### src/rtl/pc_sequencer.sv
// Fetch/issue sequencer driving PC select, imem handshake and the instruction register.
// Latency: one IDLE cycle, then >=1 FETCH cycle per instruction plus one ISSUE cycle; stall freezes ISSUE.
module pc_sequencer #(
   parameter logic [31:0] IRQ_VECTOR  = 32'h00060100,
   parameter int unsigned MEM_TIMEOUT = 16
) (
   input  logic        clk,
   input  logic        rst,
   input  logic [31:0] pc_cur,
   output logic [1:0]  ps,
   output logic [31:0] pc_in,
   output logic        imem_req,
   input  logic        imem_ack,
   input  logic [31:0] imem_rdata,
   output logic        ir_valid,
   output logic [31:0] ir_data,
   output logic [31:0] ir_pc,
   input  logic        stall,
   input  logic        jmp_take,
   input  logic [31:0] jmp_target,
   input  logic        br_take,
   input  logic [31:0] br_off,
   input  logic        eret,
   input  logic        irq,
   output logic        irq_ack,
   output logic [31:0] epc,
   input  logic        halt_req,
   input  logic        resume,
   output logic        halted,
   output logic        fetch_err
);

   typedef enum logic [1:0] {S_IDLE, S_FETCH, S_ISSUE, S_HALT} state_t;

   localparam logic [7:0] TMO_LAST = 8'(MEM_TIMEOUT - 1);

   state_t     state, state_nxt;
   logic [7:0] tcnt;
   logic       isr_active;
   logic       capture, timeout, retire, take_irq, take_eret;

   assign imem_req = (state == S_FETCH);
   assign halted   = (state == S_HALT);

   always_comb begin
      state_nxt = state;
      ps        = 2'b00;
      pc_in     = '0;
      capture   = 1'b0;
      timeout   = 1'b0;
      retire    = 1'b0;
      take_irq  = 1'b0;
      take_eret = 1'b0;
      case (state)
         S_IDLE: state_nxt = S_FETCH;
         S_FETCH: begin
            if (imem_ack) begin
               capture   = 1'b1;
               state_nxt = S_ISSUE;
            end else if (tcnt == TMO_LAST) begin
               timeout   = 1'b1;
               state_nxt = S_HALT;
            end
         end
         S_ISSUE: begin
            // The only state allowed to move the PC, and only when downstream accepts.
            if (!stall) begin
               retire    = 1'b1;
               state_nxt = S_FETCH;
               if (irq && !isr_active) begin
                  take_irq = 1'b1;
                  ps       = 2'b10;
                  pc_in    = IRQ_VECTOR;
               end else if (eret) begin
                  take_eret = 1'b1;
                  ps        = 2'b10;
                  pc_in     = epc;
               end else if (jmp_take) begin
                  ps    = 2'b10;
                  pc_in = jmp_target;
               end else if (br_take) begin
                  ps    = 2'b11;
                  pc_in = br_off;
               end else begin
                  ps = 2'b01;
                  if (halt_req) state_nxt = S_HALT;
               end
            end
         end
         S_HALT: if (resume) state_nxt = S_FETCH;
         default: state_nxt = S_IDLE;
      endcase
   end

   always_ff @(posedge clk) begin
      if (rst) begin
         state      <= S_IDLE;
         tcnt       <= '0;
         isr_active <= 1'b0;
         ir_valid   <= 1'b0;
         ir_data    <= '0;
         ir_pc      <= '0;
         epc        <= '0;
         irq_ack    <= 1'b0;
         fetch_err  <= 1'b0;
      end else begin
         state   <= state_nxt;
         irq_ack <= take_irq;
         if (state == S_FETCH) tcnt <= (capture || timeout) ? 8'd0 : tcnt + 8'd1;
         if (capture) begin
            ir_data  <= imem_rdata;
            ir_pc    <= pc_cur;
            ir_valid <= 1'b1;
         end
         if (retire) ir_valid <= 1'b0;
         if (timeout) fetch_err <= 1'b1;
         else if (state == S_HALT && resume) fetch_err <= 1'b0;
         if (take_irq) begin
            epc        <= pc_cur + 32'd4;
            isr_active <= 1'b1;
         end else if (take_eret) begin
            isr_active <= 1'b0;
         end
      end
   end

endmodule

### config.mk
export PLATFORM = asap7
export DESIGN_NAME = pc_sequencer
export DESIGN_NICKNAME = d
export VERILOG_FILES = /design/src/rtl/pc_sequencer.sv
export SDC_FILE = /design/constraint.sdc
export NUM_CORES = 1
export LEC_CHECK = 0
export BUFFER_PORTS_ARGS = -buffer_cell BUFx2_ASAP7_75t_R
export CORE_ASPECT_RATIO = 1.1
export CORE_MARGIN = 0.5
export CORE_UTILIZATION = 55
export CORNER = BC
export CTS_BUF_LIST = BUFx8_ASAP7_75t_R
export DETAILED_ROUTE_END_ITERATION = 12
export PLACE_DENSITY = 0.95
export SLEW_MARGIN = 20
export SYNTH_ARGS = -nofsm -noshare
export SYNTH_HDL_FRONTEND = slang
export SYNTH_SLANG_ARGS = --single-unit
export TNS_END_PERCENT = 1
### constraint.sdc
# times in ps, capacitances in fF
create_clock -name clk -period 619 [get_ports clk]
set_clock_uncertainty 20 [all_clocks]
set_input_delay 92.85 -clock clk [delete_from_list [all_inputs] [get_ports clk]]
set_output_delay 92.85 -clock clk [all_outputs]
set_load 0.5 [all_outputs]
==> results of run 1 <==
## through the flow
| step | instances | setup WS, ps | util (%) | cell area [um2] |
|---|---|---|---|---|
| after floorplan | 681 | 316 | - | 86.0 |
| after global placement | 989 | 221 | 67.5 | 104 |
| after detailed placement | 989 | 219 | 67.5 | 104 |
| after CTS | 1004 | 218 | 68.9 | 106 |
| after global routing | 1004 | 204 | 68.9 | 106 |
| final | 1004 | 205 | 68.9 | 106 |
## cells in the final DEF, fill, tap and decap left out, types with 4 or more instances in the layout
master,netlist,routed
AND3x1_ASAP7_75t_R,17,17
AO221x1_ASAP7_75t_R,32,32
NAND2x1_ASAP7_75t_R,15,15
OR3x1_ASAP7_75t_R,7,7
INVx1_ASAP7_75t_R,116,116
AND4x1_ASAP7_75t_R,10,10
AND5x1_ASAP7_75t_R,7,7
DFFHQNx1_ASAP7_75t_R,110,110
BUFx8_ASAP7_75t_R,0,9
OR4x1_ASAP7_75t_R,5,5
OA211x2_ASAP7_75t_R,112,112
XNOR2x2_ASAP7_75t_R,23,23
AO21x1_ASAP7_75t_R,96,96
BUFx2_ASAP7_75t_R,56,272
AND2x2_ASAP7_75t_R,11,11
OA21x2_ASAP7_75t_R,9,9
AOI21x1_ASAP7_75t_R,23,23
NOR2x1_ASAP7_75t_R,4,4
## critical path, stage by stage
cell and delay (ps):
BUFx2_ASAP7_75t_R 39, INVx1_ASAP7_75t_R 82, OA21x2_ASAP7_75t_R 39, OA21x2_ASAP7_75t_R 17, BUFx2_ASAP7_75t_R 13
## kinds of logic after synthesis
logic type             Yosys count  synth area share (%)
AND/OR/NAND/NOR                 88                  10.4
flip-flops                     110                  37.3
AO/OA/AOI/OAI                  275                  35.2
XOR/XNOR                        29                  5.46
buffers and inverters          179                  11.6
## final timing paths
check | start | end | cells past startpoint
hold reg to reg | ir_valid | ir_valid | 1
setup / recovery | eret | pc_in[8] | 5
hold / removal | ir_valid | ir_valid | 1
setup reg to reg | state[0] | ir_data[31] | 5
## state kept, by name (all words and copies together), names as in the netlist
name and count:
epc 32, fetch_err 1, ir_data 32, ir_pc 32
ir_valid 1, irq_ack 1, isr_active 1, state 2
tcnt 8
## power breakdown
part	total, mW	internal [mW]	switching (mW)
logic	0.136	0.0738	0.0618
clock network	0.165	0.0713	0.0942
registers	0.296	0.290	0.00574
## cell type report
cell class	count	share of cell area [%]
Clock buffer	9	1.49
Clock inverter	6	0.440
Inverter	116	4.79
Multi-Input combinational cell	392	41.4
Sequential cell	110	30.3
Tap cell	96	2.64
Timing Repair Buffer	275	18.9
## metal layers
layer  track usage (%)  up-vias
M7                   0        -
M6                   0        0
M5                6.03        0
M4                4.71      213
M3                25.8      750
M2                30.0     3881
M1                   -     2862
==> results, run 1 <==
- Across all register-to-register paths, the minimum setup slack is ~310 ps.
- The clock transition time at the flip-flop clock pins of the worst setup and hold paths is approximately 15 ps.
- The max-capacitance violation count is 0.
- Measured along the x axis, the die boundary spans between 10 and 15 um.
- The post-route netlist has 50.2% of its cells at a drive strength greater than 1.
- For this run, the number of Yosys warnings is 1.
- The total power per unit cell area is 5630 nW/um2.
- The highest metal layer carrying signal wires in the routed design is M5.
- The effective utilization at floorplan is between 50% and 60%.
- The biggest area contributor in the post-synthesis netlist is DFFHQNx1_ASAP7_75t_R.
- The total of flip-flops plus latches after synthesis is 110.
- At the later pin of the worst-skew pair, clock insertion delay measures 42 ps.
- Headroom to the max-slew limit came out at 23.7%.
- The via count of the first global-routing pass is 7028.
- Detailed routing placed a total of 303 um of wire on M4.
- Overall power consumption after layout is estimated at 597 uW.
- The pin count of the biggest net entering global routing is 75.
- After detailed routing, the average wire length per cell comes to 2.07 um.
- The number of input and output port buffers inserted is around 270.
- The proportion of synthesized chip area in sequential cells is a little under two fifths.
- The post-route antenna net violation count is 0.
- Ranked by instance count, the synthesized netlist is headed by 116 x INVx1_ASAP7_75t_R, 112 x OA211x2_ASAP7_75t_R, 110 x DFFHQNx1_ASAP7_75t_R, 96 x AO21x1_ASAP7_75t_R, 56 x BUFx2_ASAP7_75t_R.
- In this run, CTS created clock tree buffers numbering 9.
- The detailed router put a total of 650 um of wire on M2.
- Detailed placement ended at an HPWL of 1530 um.
- Setup repair after global routing left no endpoint under its margin.
- The critical path is of the primary input to output pin type.
- The number of pins exceeding their max-slew limit in the final report came to 0.
- CTS built an H-tree with a depth of 3.
- For this design, the sink count on the clock tree is 110.
- The cell row count is 48.
- Hold is met by about 22 ps.
- At the worst endpoint, the required time is 506 ps.
- The synthesized cell area is 86.0 um2.
- The maximum clock insertion buffer count is 2.
- The global-route usage over all layers is 13.5%.
- The maximum achievable frequency is 2410 MHz.
- The final layout net count is 1042.
- The CTS tree is built.
- The ratio of routed vias to standard cells is around 7.7.
- The distinct cell type count after synthesis is 31.
- The most common flop cell mapped by yosys is DFFHQNx1_ASAP7_75t_R.
- The routed layout has 7706 vias.
- Counting the fill cells in the layout gives between 700 and 800.
- The flow ran to the end, and the final reports show no timing, DRC or antenna violations.
- The top cell type by area accounts for 37.3% of the synthesized area.
- The leakage power of the design is around 66 nW.
- The data arrival time of the worst path is 301 ps.
- The number of top-level pins is 273.
- The number of setup buffers added after CTS is 0.
- The first-iteration detailed-routing DRC count is 240.
- In the post-synthesis netlist, the cell with the most instances is INVx1_ASAP7_75t_R.
- The synthesized area per cell is between 0.1 and 0.15 um2.
- The root buffer cell chosen for the clock tree is BUFx8_ASAP7_75t_R.
- Wire segments on M3 add up to approximately 1000 um in the final route.
- The type of element capturing the critical path is an output pin.
- For this run, design rule violations remaining after detail routing come to 0.
- From synthesis to final layout, the design area changed by 23.3%.
- The area occupied by registers is 32.1 um2.
- The final number of hold-violating endpoints came to 0.
- The final worst-path cycle share is 66.9%.
- Wires add up to 2080 um.
- The first global-routing pass estimated 3190 um of wire.
- The async set-or-reset flop fraction in the synthesized netlist is 0%.
- VDD sags by at most 1.91 mV.
- The final total negative setup slack is 0 ps.
- The time the final worst path needs with I/O delays and setup is approximately 410 ps.
- For this design, the CTS-stage hold fixing added 0 buffers.
- The die is 14.1 um tall.
- The number of iterations in the first detailed-routing pass is 4.
- Sorting the synthesized cells by area gives the leading types as DFFHQNx1_ASAP7_75t_R 37%, OA211x2_ASAP7_75t_R 15%, AO21x1_ASAP7_75t_R 9.8%.
- The number of cells upsized or downsized after cts is 0.
- The top fanout value on the critical path is 36.
- At the end of routability-driven placement, the weighted congestion stood at 0.595.
- The final setup violation count is 0.
- The global-route congestion overflow total is 0.
- The kind of launch point of the worst setup path is a primary input.
- In the synthesized netlist, the number of instances is 681.
- The area occupied by multi-input gates is 43.9 um2.
- In this run the worst hold path is classified as flip-flop to flip-flop.
- The die covers 182 um2.
- The number of inserted diodes is 0.
- The area of the core is 154 um2.
- At the pin with the least slew margin, the transition time is roughly 240 ps.
- Counting every net in the synthesized netlist gives 819.
No activity file was read; power rests on OpenSTA's default activity.
==> run 2, diff against run 1 <==
Settings changed: CORE_UTILIZATION 55 to 46, PLACE_DENSITY 0.95 to 0.88.
Clock period 619 ps to 370 ps, I/O delays scaled along.
==> run 2 against run 1 <==
Critical path depth stayed put. Clock-buffer cell count grew 2. Non-clock buffer count increased by 4. Design area increased by 0.88%. Flip-flop and latch count stayed put. Largest cell class unchanged. Via count decreased by 2.4%.
==> results, run 2 (synthesized netlist as in run 1, its figures left out) <==
- Counting cells, the worst reg-to-reg path comes to 5.
- The most common cell after layout, fill and taps aside is BUFx2_ASAP7_75t_R.
- The min-delay analysis places its worst path in the category primary input to flip-flop.
- In this run the static leakage power is between 60 and 70 nW.
- Power comes to ~1.0 mW.
- In this run switching power makes up 26.7% of total power.
- The worst register-to-register path ends at ir_pc[20].
- The chip width is 14.0 um.
- The floorplan step defined a die boundary enclosing ~220 um2.
- The half-perimeter wire length after detailed placement is 1590 um.
- The total clock sinks is 110.
- The total overflow left after global routing is 0.
- The worst hold-check slack is 11.6 ps.
- The flow ran to the end, and the final reports show no timing, DRC or antenna violations.
- In this run, the combinational gates consume around 22% of the power.
- In this run the tool buffered the top-level ports with 272 buffer cells.
- Dividing the detail-routed wire length by the instance count gives 2.11 um.
- The pin count of the biggest net entering global routing is 74.
- Summed over all nets, the switching power comes to 273 uW.
- The tool flagged a number of max-cap violations equal to 0.
- For this run, the total global-route usage over all layers was measured as 11.8%.
- The cell internal power dissipation is around 750 uW.
- The launch instance of the worst min-delay path is imem_rdata[3].
- The final worst-path cycle share is 87.7%.
- The root cell of the clock tree is BUFx8_ASAP7_75t_R.
- The clock reaches the later pin of the worst-skew pair after ~43 ps.
- The final number of hold-violating endpoints was 0.
- The M4 layer wire length in the routed design is 253 um.
- The library cells used most frequently in the layout, excluding fill and tap cells, are 272 x BUFx2_ASAP7_75t_R, 117 x INVx1_ASAP7_75t_R, 112 x OA211x2_ASAP7_75t_R.
- At the pin with the least slew margin, the transition time is 193 ps.
- The number of clock buffers inserted by TritonCTS is 9.
- The worst slew margin relative to its limit is 39.6%.
- The number of pins exceeding their max-slew limit in the final report is 0.
- The initial utilization of the core area, before any placement, comes to 47.3%.
- By startpoint and endpoint, the worst setup path is classified as primary input to output pin.
- Post-CTS repair changed the size of 0 cells.
- The DRC violation count after routing is 0.
- The wire length of the first global-routing pass is 3290 um.
- The final RePlAce weighted congestion is between 0.5 and 0.6.
- The top metal layer carrying routed signals is M5.
- The number of cells on the worst hold path is 2.
- In the final layout, the registers with the most flip-flops are epc x32, ir_data x32, ir_pc x32.
- The CTS tree is built.
- The number of top-level pins is about 270.
- The final total negative setup slack is 0 ps.
- The maximum vdd ir drop is 3.27 mV.
- The overall via count from detail_route is 7524.
- The ratio of routed vias to standard cells is ~7.4.
- The proportion of layout cells with a drive suffix above 1 is 50.4%.
- After clock tree synthesis, the setup repair step added 0 buffers.
- The via count of the first global-routing pass is 7064.
- The number of inserted diodes is 0.
- The floorplan has 52 rows.
- The reg-to-reg critical path startpoint is state[0].
- The register-to-register setup slack is 116 ps.
- Along the worst path, the maximum fanout reaches 36.
- The wire length on M2 is 706 um.
- The area of the core is 182 um2.
- The total power per unit cell area is 9580 nW/um2.
- The type of element capturing the critical path is an output pin.
- The M3 wirelength from detailed routing is about 1000 um.
- The post-route antenna net violation count is 0.
- The level count of the clock H-tree is 3.
- The first routing iteration left between 200 and 300 violations.
- The sequential fraction of design power is 48.2%.
- The final layout net count is ~1000.
- The path with the worst hold slack has its endpoint at ir_data[3].
- The clock transition time at the flip-flop clock pins of the worst setup and hold paths is about 16 ps.
- Setup violations remaining at the end of the flow were counted as 0.
- Counting along the longest clock path gives a buffer depth of 2.
- The total of hold buffers inserted after clock tree synthesis is 0.
- The routed design has 2140 um of wire.
- Setup repair after global routing left no endpoint under its margin.
- Based on the critical path, the design can be clocked at up to 3080 MHz.
- In this run the vertical extent of the chip is 15.3 um.
- The worst setup path is launched from a primary input.
- The data arrival time of the worst path is 249 ps.
- Fill cells in the final layout number 956.
- The clock network burns 29.5% of the power.
- The critical path data required time is 295 ps.
- Subtracting the final worst setup slack from the clock period gives 325 ps.
- From synthesis to final layout, the design area changed by 24.4%.
- The number of iterations in the first detailed-routing pass is 4.
==> run 2: layout make-up <==
class | instances | area, um2 | area share (%)
clock buffer | 11 | 1.92 | 1.80
clock inverter | 5 | 0.408 | 0.382
inverter | 116 | 5.07 | 4.74
multi-input combinational | 392 | 43.9 | 41.1
sequential | 110 | 32.1 | 30.0
tap | 104 | 3.03 | 2.84
timing repair buffer | 279 | 20.5 | 19.2
==> run 2: how the worst max path moves through the flow <==
stage | start | endpoint | slack, ps | cells after the start
after floorplan | state[1] | pc_in[22] | 139 | 6
after global placement | eret | pc_in[8] | 56 | 5
after detailed placement | eret | pc_in[8] | 50 | 5
after CTS | eret | pc_in[8] | 50 | 5
after global routing | eret | pc_in[8] | 39 | 5
final | eret | pc_in[8] | 45 | 5
==> run 2: through the flow <==
| stage | instance area [um2] | utilization (%) | setup slack, ps | instances |
|---|---|---|---|---|
| 2_1_floorplan | 86.0 | - | 139 | 681 |
| 3_3_place_gp | 105 | 57.5 | 56.2 | 1001 |
| 3_5_place_dp | 105 | 57.5 | 50.5 | 1001 |
| 4_1_cts | 107 | 58.8 | 50.2 | 1017 |
| 5_1_grt | 107 | 58.8 | 39.5 | 1017 |
| 6_report | 107 | 58.8 | 45.5 | 1017 |
==> run 2: critical path, cell delays in order <==
cell                delay (ps)
BUFx2_ASAP7_75t_R           40
INVx1_ASAP7_75t_R           79
OA21x2_ASAP7_75t_R          38
OA21x2_ASAP7_75t_R          17
BUFx2_ASAP7_75t_R           13
==> run 2: per-layer routing <==
| metal | global-route usage (%) | up-vias |
|---|---|---|
| M1 | - | 2870 |
| M2 | 25.5 | 3843 |
| M3 | 22.9 | 621 |
| M4 | 3.97 | 190 |
| M5 | 5.52 | 0 |
| M6 | 0 | 0 |
| M7 | 0 | - |
==> run 2: power by group through the flow <==
stage	clock network [mW]	logic [mW]	registers (mW)
after floorplan	0	0.153	0.507
after global placement	0	0.225	0.509
after detailed placement	0	0.226	0.510
after CTS	0.304	0.227	0.495
after global routing	0.318	0.238	0.495
final	0.303	0.228	0.494
==> run 3, diff against run 2 <==
Settings changed: BUFFER_PORTS_ARGS -buffer_cell BUFx2_ASAP7_75t_R to -buffer_cell BUFx4_ASAP7_75t_R, CORE_UTILIZATION 46 to 25, PLACE_DENSITY 0.88 to 0.59.
==> run 3 against run 2 <==
Flip-flop and latch count unchanged. Clock power up 4%. Utilization down 24 points. Critical path depth increased by 2. Largest cell class unchanged. Critical endpoint is now pc_in[17]. Sequential share of layout area is 2.5 points lower. Critical path type unchanged. Non-clock buffer count is 2 higher. Total power increased by 4.7%. Fmax is 3.3% higher. Wire length rose by 16%. Design area increased by 9.0%.
==> results, run 3 (synthesized netlist as in run 1, its figures left out) <==
- Along the worst hold path, the cell count comes to 3.
- The time the final worst path needs with I/O delays and setup is 314 ps.
- The register-to-register setup slack is 113 ps.
- The die is about 20 um tall.
- In the layout the commonest cells are 272 x BUFx4_ASAP7_75t_R, 116 x INVx1_ASAP7_75t_R, 112 x OA211x2_ASAP7_75t_R.
- Net switching is 27.3% of the power.
- The part of the total power dissipated in combinational logic is 24.7%.
- The clock network latency to the later pin of the worst-skew pair is 44 ps.
- The global-route congestion overflow total is 0.
- The wire length per cell after detailed routing is 2.35 um.
- The number of pins exceeding their max-slew limit in the final report is 0.
- The via count of the first global-routing pass is slightly above 7000.
- At the pin with the least slew margin, the transition time is ~150 ps.
- In the final layout, the share of cells above drive strength 1 is between 50 and 60%.
- The number of clock buffers added by TritonCTS is 9.
- Using the TritonRoute via totals, the vias-per-cell ratio works out to just over 7.
- Counting along the longest clock path gives a buffer depth of 2.
- The worst hold path belongs to the class primary input to flip-flop.
- The DRC violation count after routing is 0.
- The endpoint identified for the worst register-to-register timing path is epc[14].
- The number of cells upsized or downsized after cts is 0.
- The first global-routing pass estimated around 3700 um of wire.
- The number of top-level pins is roughly 270.
- The root cell of the clock tree is BUFx8_ASAP7_75t_R.
- The CTS tree is built.
- Buffers inserted to repair hold after CTS numbered 0.
- The first-iteration detailed-routing DRC count is 194.
- The final number of hold-violating endpoints is 0.
- The worst hold path terminates at epc[21].
- The maximum achievable frequency is about 3200 MHz.
- The number of inserted diodes is 0.
- CTS saw 110 sinks.
- The worst setup path category is primary input to output pin.
- Traced cell by cell, the critical path runs through BUFx4 > INVx1 > AND2x2 > AO221x1 > OA21x2 > OA21x2 > BUFx4.
- Setup repair after global routing left no endpoint under its margin.
- In this run the most critical hold path is launched from pc_cur[21].
- The die is 18.7 um wide.
- The final RePlAce weighted congestion is about 0.56.
- The leakage power of the design is 76.3 nW.
- For the final routed database, the setup TNS stands at 0 ps.
- The cell row count is 71.
- Once the floorplan was initialized, standard cells occupied 25.5% of the core.
- The total routed wirelength is 2490 um.
- The library cell used most frequently in the layout, excluding fill and tap cells, is BUFx4_ASAP7_75t_R.
- The flow ran to the end, and the final reports show no timing, DRC or antenna violations.
- The number of iterations in the first detailed-routing pass is 4.
- The analysis attributes to net switching a power of between 200 and 300 uW.
- The reg-to-reg critical path startpoint is state[1].
- The half-perimeter wire length after detailed placement is approximately 1900 um.
- The maximum vdd ir drop is roughly 2.1 mV.
- In the finished design, the share of the clock period the worst path needs comes to between 80% and 90%.
- The cell count of the worst reg-to-reg path is 5.
- The data arrival time of the worst path is roughly 240 ps.
- For this run, the slowest stage of the critical path takes 45 ps.
- The total power per unit cell area is 9200 nW/um2.
- The slowest stage of the critical path belongs to the cell AND2x2_ASAP7_75t_R.
- For this run, the total global-route usage over all layers was measured as 7.80%.
- The sequential fraction of design power is 45.9%.
- The kind of launch point of the worst setup path is a primary input.
- The worst hold-check slack is 12.0 ps.
- The final layout net count is 1048.
- The routed layout has 7452 vias.
- In the final layout, the registers with the most flip-flops are epc x32, ir_data x32, ir_pc x32.
- CTS built an H-tree with a depth of 3.
- After clock tree synthesis, the clock-pin slew on the worst setup and hold paths is 24 ps.
- The number of input and output port buffers inserted is ~270.
- The layout overhead on the synthesized area is 35.6%.
- The worst slew margin relative to its limit is ~55%.
- The worst path buffer plus inverter count is 3.
- The worst setup path is captured at an output pin.
- The floorplan step defined a die boundary enclosing 382 um2.
- The cell internal power dissipation is 780 uW.
- The pin count of the biggest net entering global routing is roughly 50.
- The top fanout value on the critical path is 35.
- The share of total power in the clock network is 29.3%.
- Post-CTS timing repair inserted 0 buffers for setup.
- STA puts the critical path data required time at roughly 300 ps.
- Setup violations remaining at the end of the flow were counted as 0.
- The area of the core is ~340 um2.
- Across the run, the number of max-cap violations was 0.
- Broken down by cell family, the worst path's largest delay share belongs to buffers and inverters.
- In this run the remaining antenna-violating nets after routing total 0.
-- run 3: changes by cell type in the layout (fill, tap and decap cells not counted), moves of 2 or more --
cell / before / now
BUFx2_ASAP7_75t_R: 272 / 0
BUFx3_ASAP7_75t_R: 6 / 9
BUFx4_ASAP7_75t_R: 0 / 272
INVx5_ASAP7_75t_R: 0 / 3
INVx6_ASAP7_75t_R: 2 / 0
-- run 3: metrics by stage --
step                power [mW]  setup slack [ps]  utilization, %  instances  instance area [um2]
floorplan                0.660               139               -        681                 86.0
global placement         0.776              61.8            33.7       1041                  114
detailed placement       0.776              62.4            33.7       1041                  114
CTS                       1.08              61.6            34.6       1057                  117
global route              1.10              48.9            34.6       1057                  117
finish                    1.07              55.7            34.6       1057                  117
-- run 3: layout make-up --
type | instances | area, um2
fillers | 1607 | 221
multi-input cells | 392 | 43.9
repair buffers | 281 | 28.5
clock buffers | 10 | 1.75
inverters | 116 | 5.07
flip-flops and latches | 110 | 32.1
well taps | 142 | 4.14
clock inverters | 6 | 1.06
-- run 3: how the worst max path moves through the flow --
stage	to	from	slack, ps	cells past startpoint
after floorplan	pc_in[22]	state[1]	139	6
after global placement	pc_in[8]	jmp_take	62	7
after detailed placement	pc_in[18]	jmp_take	62	7
after CTS	pc_in[18]	jmp_take	62	7
after global routing	pc_in[27]	state[1]	49	5
final	pc_in[17]	jmp_take	56	7
-- run 3: layer usage --
layer	part of all wire (%)	track usage [%]	wire length (um)
M2	37	16.9	921
M3	48	15.6	1190
M4	8.5	2.74	212
M5	6.4	2.80	159
M6	0	0	0
M7	0	0	0
-- run 3: power by group through the flow --
stage / clock [mW] / combinational, mW / sequential [mW]
after floorplan: 0 / 0.153 / 0.507
after global placement: 0 / 0.267 / 0.509
after detailed placement: 0 / 0.267 / 0.509
after CTS: 0.321 / 0.268 / 0.493
after global routing: 0.332 / 0.278 / 0.494
final: 0.315 / 0.265 / 0.493
-- run 3: worst reg2reg max path: cells and delay by family (launching register included) --
family	cells	stage delay [ps]
AND/OR/NAND/NOR	2	93
buffers and inverters	2	48
flip-flops	1	47
AO/OA/AOI/OAI	1	40
